--- config.mk ---
export PLATFORM = ihp-sg13g2
export DESIGN_NAME = stack_pop_sequencer_flat
export DESIGN_NICKNAME = d
export VERILOG_FILES = /design/src/rtl/stack_pop_sequencer_if.sv /design/src/rtl/stack_pop_sequencer.sv /design/src/flat_wrapper.sv
export SDC_FILE = /design/constraint.sdc
export NUM_CORES = 1
export LEC_CHECK = 0
export ABC_AREA = 1
export ABC_CLOCK_PERIOD_IN_PS = 2000
export BUFFER_PORTS_ARGS = -buffer_cell sg13g2_buf_2
export CELL_PAD_IN_SITES_DETAIL_PLACEMENT = 0
export CELL_PAD_IN_SITES_GLOBAL_PLACEMENT = 2
export CORE_MARGIN = 24
export CORE_UTILIZATION = 30
export CTS_CLUSTER_SIZE = 4
export DETAILED_ROUTE_END_ITERATION = 7
export MAX_ROUTING_LAYER = Metal4
export PLACE_DENSITY = 0.79
export RECOVER_POWER = 50
export SETUP_SLACK_MARGIN = 0.3
export SYNTH_ARGS = -nofsm -noshare
export SYNTH_HDL_FRONTEND = slang
export SYNTH_SLANG_ARGS = --single-unit
--- constraint.sdc ---
create_clock -name clk -period 2 [get_ports clk]
set_clock_uncertainty 0.05 [all_clocks]
set_input_delay 0.2 -clock clk [delete_from_list [all_inputs] [get_ports clk]]
set_output_delay 0.2 -clock clk [all_outputs]
set_load 0.01 [all_outputs]
--- src/rtl/stack_pop_sequencer_if.sv ---
// Stack read port shared between the pop sequencer (master) and the data memory (slave).
interface stack_pop_sequencer_if #(
    parameter int ADDR_W = 11,
    parameter int DATA_W = 16
);
    logic              mem_rd;
    logic [ADDR_W-1:0] mem_addr;
    logic [DATA_W-1:0] mem_rdata;
    logic              mem_ack;

    modport master (
        output mem_rd,
        output mem_addr,
        input  mem_rdata,
        input  mem_ack
    );

    modport slave (
        input  mem_rd,
        input  mem_addr,
        output mem_rdata,
        output mem_ack
    );
endinterface

--- src/rtl/stack_pop_sequencer.sv ---
// RET/RTI pop sequencer: pops flags (RTI only) and the PC from the data stack, then commits PC, flags and SP together.
// Optional macro STACK_POP_BOUND_CHECK_EN aborts with a stack_fault pulse when a pop would read above STACK_TOP.
module stack_pop_sequencer #(
    parameter int DATA_W    = 16,
    parameter int PC_W      = 32,
    parameter int FLAG_W    = 4,
    parameter int ADDR_W    = 11,
    parameter int STACK_TOP = 2047
) (
    input  logic                 clk,
    input  logic                 rst,
    input  logic                 start,
    input  logic                 is_rti,
    input  logic [ADDR_W-1:0]    sp_in,
    stack_pop_sequencer_if.master mem,
    output logic                 stall,
    output logic                 busy,
    output logic [PC_W-1:0]      pc_out,
    output logic                 pc_load,
    output logic [FLAG_W-1:0]    flags_out,
    output logic                 flags_load,
    output logic [ADDR_W-1:0]    sp_out,
    output logic                 sp_load,
    output logic                 stack_fault
);

`ifdef STACK_POP_BOUND_CHECK_EN
    localparam bit BOUND_CHECK = 1'b1;
`else
    localparam bit BOUND_CHECK = 1'b0;
`endif

    localparam logic [ADDR_W:0] TOP_LIMIT = STACK_TOP[ADDR_W:0];

    typedef enum logic [2:0] {
        IDLE,
        POP_FLAGS,
        POP_PC_HI,
        POP_PC_LO,
        COMMIT
    } state_t;

    state_t            state;
    state_t            next_state;
    logic [ADDR_W-1:0] sp_reg;
    logic [PC_W-1:0]   pc_reg;
    logic [FLAG_W-1:0] flags_reg;
    logic              rti_reg;
    logic              busy_reg;
    logic [ADDR_W:0]   pop_addr;
    logic              pop_state;
    logic              over_top;
    logic              take;

    // One extra bit keeps the bound check from wrapping; the read address itself wraps.
    assign pop_addr  = {1'b0, sp_reg} + {{ADDR_W{1'b0}}, 1'b1};
    assign pop_state = (state == POP_FLAGS) || (state == POP_PC_HI) || (state == POP_PC_LO);
    assign over_top  = BOUND_CHECK && (pop_addr > TOP_LIMIT);
    assign take      = pop_state && !over_top && mem.mem_ack;

    always_ff @(posedge clk or negedge rst) begin
        if (!rst) begin
            state    <= IDLE;
            busy_reg <= 1'b0;
        end else begin
            state    <= next_state;
            busy_reg <= (next_state != IDLE);
        end
    end

    always_comb begin
        next_state   = state;
        mem.mem_rd   = 1'b0;
        mem.mem_addr = '0;
        pc_load      = 1'b0;
        sp_load      = 1'b0;
        flags_load   = 1'b0;
        stack_fault  = 1'b0;
        if (pop_state) begin
            mem.mem_addr = pop_addr[ADDR_W-1:0];
            if (over_top) begin
                stack_fault = 1'b1;
                next_state  = IDLE;
            end else begin
                mem.mem_rd = 1'b1;
            end
        end
        case (state)
            IDLE: begin
                if (start) begin
                    next_state = is_rti ? POP_FLAGS : POP_PC_HI;
                end
            end
            POP_FLAGS: if (take) next_state = POP_PC_HI;
            POP_PC_HI: if (take) next_state = POP_PC_LO;
            POP_PC_LO: if (take) next_state = COMMIT;
            COMMIT: begin
                pc_load    = 1'b1;
                sp_load    = 1'b1;
                flags_load = rti_reg;
                next_state = IDLE;
            end
            default: next_state = IDLE;
        endcase
    end

    // Context is latched only from IDLE, so a start while busy cannot disturb a sequence.
    always_ff @(posedge clk or negedge rst) begin
        if (!rst) begin
            sp_reg    <= '0;
            pc_reg    <= '0;
            flags_reg <= '0;
            rti_reg   <= 1'b0;
        end else begin
            if (state == IDLE && start) begin
                sp_reg  <= sp_in;
                rti_reg <= is_rti;
            end
            if (take) begin
                sp_reg <= pop_addr[ADDR_W-1:0];
                case (state)
                    POP_FLAGS: flags_reg              <= mem.mem_rdata[FLAG_W-1:0];
                    POP_PC_HI: pc_reg[PC_W-1:DATA_W] <= mem.mem_rdata;
                    POP_PC_LO: pc_reg[DATA_W-1:0]    <= mem.mem_rdata;
                    default: ;
                endcase
            end
        end
    end

    assign stall     = busy_reg;
    assign busy      = busy_reg;
    assign pc_out    = pc_reg;
    assign flags_out = flags_reg;
    assign sp_out    = sp_reg;

endmodule

--- src/flat_wrapper.sv ---
// flat-port wrapper written by rule: the top's interface ports become plain ports
module stack_pop_sequencer_flat 
#(
    parameter int DATA_W    = 16,
    parameter int PC_W      = 32,
    parameter int FLAG_W    = 4,
    parameter int ADDR_W    = 11,
    parameter int STACK_TOP = 2047
)
  (clk, rst, start, is_rti, sp_in, stall, busy, pc_out, pc_load, flags_out, flags_load, sp_out, sp_load, stack_fault, mem_mem_rd, mem_mem_addr, mem_mem_rdata, mem_mem_ack);
  stack_pop_sequencer_if #(.ADDR_W(ADDR_W), .DATA_W(DATA_W)) mem_i ();
  input  logic clk;
  input  logic rst;
  input  logic start;
  input  logic is_rti;
  input  logic [ADDR_W-1:0] sp_in;
  output logic stall;
  output logic busy;
  output logic [PC_W-1:0] pc_out;
  output logic pc_load;
  output logic [FLAG_W-1:0] flags_out;
  output logic flags_load;
  output logic [ADDR_W-1:0] sp_out;
  output logic sp_load;
  output logic stack_fault;
  output wire logic [$bits(mem_i.mem_rd)-1:0] mem_mem_rd;
  output wire logic [$bits(mem_i.mem_addr)-1:0] mem_mem_addr;
  input wire logic [$bits(mem_i.mem_rdata)-1:0] mem_mem_rdata;
  input wire logic [$bits(mem_i.mem_ack)-1:0] mem_mem_ack;
  assign mem_mem_rd = mem_i.mem_rd;
  assign mem_mem_addr = mem_i.mem_addr;
  assign mem_i.mem_rdata = mem_mem_rdata;
  assign mem_i.mem_ack = mem_mem_ack;
  stack_pop_sequencer #(.DATA_W(DATA_W), .PC_W(PC_W), .FLAG_W(FLAG_W), .ADDR_W(ADDR_W), .STACK_TOP(STACK_TOP)) u_core (.clk(clk), .rst(rst), .start(start), .is_rti(is_rti), .sp_in(sp_in), .mem(mem_i), .stall(stall), .busy(busy), .pc_out(pc_out), .pc_load(pc_load), .flags_out(flags_out), .flags_load(flags_load), .sp_out(sp_out), .sp_load(sp_load), .stack_fault(stack_fault));
endmodule
# ---- Word-level counts from Yosys, hierarchy flattened
# Cells that the tools add are included.
dict set report word_totals {
  register_bits 52
  output_inout_bits 65
  word_cells 34
}
dict set report op_classes {
  add_sub_neg 1
  eq_ne 4
  n_mux 12
  reduce_logical 10
}
# cell n
set ops {}
lappend ops {{$mux W11} 3}
lappend ops {{$mux W3} 4}
lappend ops {{$pmux W3 S4} 1}
lappend ops {{$add A11 B1 Y11 const B} 1}
lappend ops {{$eq A3 B2 Y1 const B} 2}
lappend ops {{$reduce_and A2 Y1} 3}
lappend ops {{$eq A3 B1 Y1 const B} 1}
lappend ops {{$eq A3 B3 Y1 const B} 1}
lappend ops {{$logic_not A3 Y1} 1}
lappend ops {{$mux W1} 3}
lappend ops {{$reduce_bool A3 Y1} 1}
lappend ops {{$logic_and A1 B1 Y1} 2}
lappend ops {{$logic_or A1 B1 Y1} 2}
lappend ops {{$mux W2} 1}
lappend ops {{$reduce_bool A2 Y1} 1}

# ---- Depth between registers and ports, before layout
dict set report depth {
  ltp_word 7
  ltp_mapped 9
}

# ---- Least setup slack after synthesis
# No wires, ideal clock.
dict set report synth_path {
  path_type {reg2out}
  from {register u_core.sp_reg[0] (netlist: u_core.sp_out[0])}
  to {output mem_mem_addr[10]}
  t_arrival_ps 979
  required_ps 1750
  slack_ps 771
  path_stages_with_launch 7
  path_cell_list {dfrbpq_1 -> nand2_2 -> nor3_2 -> nand4_1 -> nor3_2 -> nand3_1 -> a21oi_1}
}
dict set report synth_between {
  elab_chain_cells 2
}
# element line
set synth_lines {}
lappend synth_lines {{start, declared} stack_pop_sequencer.sv:45} ;# logic [ADDR_W-1:0] sp_reg;
lappend synth_lines {{start signal, assigned} stack_pop_sequencer.sv:116} ;# sp_reg <= sp_in;
lappend synth_lines {{start signal, assigned} stack_pop_sequencer.sv:120} ;# sp_reg <= pop_addr[ADDR_W-1:0];
lappend synth_lines {{$add A11 B1 Y11} stack_pop_sequencer.sv:56} ;# assign pop_addr = {1'b0, sp_reg} + {{ADDR_W{1'b0}}, 1'b1};
lappend synth_lines {{$mux W11} stack_pop_sequencer.sv:79} ;# if (pop_state) begin
lappend synth_lines {{end, declared} flat_wrapper.sv:27} ;# output wire logic [$bits(mem_i.mem_addr)-1:0] mem_mem_addr;
# No other way between the ends.

# ---- Worst setup path in the final report
dict set report layout_path {
  from {register u_core.sp_reg[1] (netlist: u_core.sp_out[1])}
  to {output mem_mem_addr[10]}
}
# Same word-level chain as after synthesis.

==> impl_results.md <==
- Worst skew pair latency: 0.23 ns
- Final hold vios: 0
- Status: finished clean
- Total GRT Usage: 0.0701
- Setup TNS Final: 0 ns
- Peak Freq: approximately 0.63 GHz
- DP HPWL: slightly below 9000 um
- Most frequent CP cell: nor3_2
- Max-fanout violation count: 0
- Family with the most delay on the worst path: simple AND/OR/NAND/NOR gates
- CTS Buf Count: 9
- Rel. slew slack: 0.902
- Ports: a little under 100
- Post-synthesis cell area: around 4400 um2
- Startpoint Class: flip-flop
- Filler cells: ~950
- Slew @ Worst Pin: roughly 0.25 ns
- Critical Path AT: 1.34 ns
- Vias: between 2k and 2.5k
- Port Buf Inserts: 95
- Detail Route Antenna Nets: 0
- Initial antenna violation count: 0
- P_leak: 558 nW
- First-pass GRT wire length: about 16000 um
- Number of flip-flops in the largest register: 32
- Placed insts: between 300 and 400
- Core Rows: 31
- Crit path buffers/inverters: 1
- H-tree depth: 3
- Minimum clock period: around 1.6 ns
- Max cap viols: 0
- Critical Path RT: ~1.8 ns
- Slew Limit Fails: 0
- Slowest cell on the critical path: dfrbpq_2
- Antenna diodes: 0
- Hold Crit Class: in -> reg
- Share of cells above drive strength 1: 0.194
- Mapped Cells: 267
- Vias in the first global route: 2280
- Max Root-Sink Buffers: 2
- Max VDD drop: between 5 and 6 mV
- Net Count, Synth: approximately 300
- Synth warn: 1
- CP cell instances: nand2_2 -> nor3_2 -> nand4_1 -> nor3_2 -> nand3_1 -> a21oi_1 -> buf_2
- Sequential share of the synthesized area: 0.585
- Yosys reg bits: 52
- CP Capture Type: output port
- Tap Count: 0
- Starting DRT DRC Count: a little under 70
- Register cell area after layout: roughly 2600 um2
- Die area: 28400 um2
- Max Used Layer: Metal4
- Post-synth cell types: 24
- Largest net degree at the start of global routing: 9
- Pwr Density: 759 nW/um2
- CTS tree: built
- Post-route DRC: 0
- Final Cycle Share: 0.795
- Metal2 wire length: between 4000 and 5000 um
- Grt ovf: 0
- NumNets Final: about 430
- DRT Pass-1 Iters: 4
- Via/cell ratio: approximately 5.3
- Clk sinks: 52
- Initial Util: 0.309
- Placeable Area: 14100 um2
- Die H: between 150 and 200 um
- Final setup vio count: 0
- Max incr delay on CP: 0.20 ns
- Clock root buffer: buf_4
- Die width: between 150 and 200 um
- Drt total wl: 10500 um
- Clock Pin Slew Worst Setup and Hold Paths: ~0.050 ns
- Multi-input gate area in the final layout: around 1500 um2
- WS Path Type: reg -> out
- WL per Instance: roughly 26 um
- Synthesis-to-finish area growth: 24.5%
- Metal3 wire length: roughly 5600 um
- RSZ-0062 raised after global routing: false
- Non-Filler Instances: ~400
- Syn Area/Cell: 16.3 um2
- Metal4 WL: around 110 um
- Final GP Congestion: between 0.6 and 0.7
- CP Max Fanout: 5
- CTS Hold Bufs: 0
==> placed cells by master (no fill, tap or decap), types with 4 or more instances in the layout <==
cell type,Yosys,routed
nand2_1,20,20
buf_4,0,9
inv_1,34,38
buf_1,10,73
o21ai_1,15,15
and2_1,4,4
dfrbpq_1,52,50
buf_2,0,55
nor3_2,4,4
xnor2_1,5,5
a21o_1,4,4
a21oi_1,43,43
nand3_1,7,7
nor2_1,47,47
==> Yosys cell counts <==
library cell / instances / area, um2
buf_16: 1 / 45.4
buf_1: 10 / 72.6
and2_1: 4 / 36.3
nand2b_1: 2 / 18.1
nor2_1: 47 / 341
a21o_1: 4 / 50.8
nor3_2: 4 / 65.3
nand4_1: 1 / 10.9
nand2_2: 1 / 10.9
nand3_1: 7 / 63.5
nor2_2: 3 / 32.7
xnor2_1: 5 / 72.6
and3_1: 1 / 12.7
nor3_1: 2 / 18.1
nand2_1: 20 / 145
tielo: 1 / 7.26
dfrbpq_1: 52 / 2550
inv_2: 3 / 21.8
inv_1: 34 / 185
a22oi_1: 3 / 32.5
o21ai_1: 15 / 136
nand3b_1: 1 / 12.7
a21oi_1: 43 / 390
nor2b_1: 3 / 27.2
==> metrics by stage <==
step	util	instance area [um2]	hold WS (ns)	setup slack, ns	total power, mW
after detailed placement	0.375	5290	0.233	0.615	3.85
after global routing	0.384	5420	0.0803	0.253	4.43
after floorplan	-	4360	0.216	0.771	3.07
after global placement	0.375	5290	0.229	0.651	3.84
after CTS	0.385	5440	0.0830	0.353	4.25
final	0.384	5420	0.100	0.409	4.12
==> path summary, 6_finish.rpt <==
kind                                               from                       endpoint  slack [ns]  depth (start not counted)
max                        u_core.sp_out[1]$_DFFE_PN0P_               mem_mem_addr[10]        0.41                          7
min                                   mem_mem_rdata[12]  u_core.pc_out[12]$_DFFE_PN0P_        0.10                          3
max reg2reg                   u_core.state[0]$_DFF_PN0_   u_core.sp_out[4]$_DFFE_PN0P_        0.72                          7
min reg2reg                  u_core.rti_reg$_DFFE_PN0P_     u_core.rti_reg$_DFFE_PN0P_        0.24                          2
max in group asynchronous                           rst          u_core.busy$_DFF_PN0_        1.15                          3
min in group asynchronous                           rst  u_core.pc_out[22]$_DFFE_PN0P_        0.22                          1
==> layout make-up <==
cell class / instances / share of cell area
clock buffer: 9 / 0.0241
clock inverter: 4 / 0.00401
inverter: 37 / 0.0381
multi-input combinational: 166 / 0.272
sequential: 52 / 0.470
tie: 1 / 0.00134
timing repair buffer: 128 / 0.190
==> routing by layer <==
metal	vias to the layer above	GRT usage
Metal5	-	-
Metal4	0	0
Metal3	16	0.0969
Metal2	922	0.105
Metal1	1155	-
==> where the power goes <==
| part | internal, mW | total [mW] | switching [mW] |
|---|---|---|---|
| Combinational | 0.595 | 1.45 | 0.858 |
| Clock | 0.172 | 0.391 | 0.219 |
| Sequential | 2.08 | 2.27 | 0.199 |
| Total | 2.84 | 4.12 | 1.28 |
==> cell families (layout without fill, tap and decap cells) <==
| logic type | Yosys count | in the layout | synth area share |
|---|---|---|---|
| AO/OA/AOI/OAI | 65 | 65 | 0.140 |
| XOR/XNOR | 5 | 5 | 0.0167 |
| buffers and inverters | 48 | 178 | 0.0746 |
| flip-flops | 52 | 52 | 0.585 |
| other | 1 | 1 | 0.00167 |
| AND/OR/NAND/NOR | 96 | 96 | 0.182 |
==> worst min-delay path: stages <==
cell	delay [ns]
buf_2	0.06
inv_1	0.04
a21oi_1	0.05
==> repair_timing <==
item	4_1_cts	5_1_grt
setup buffers	0	7
hold endpoints to repair	0	0
gates resized for setup	0	2
setup endpoints to repair	0	3
(Power assumes the default switching activity.)
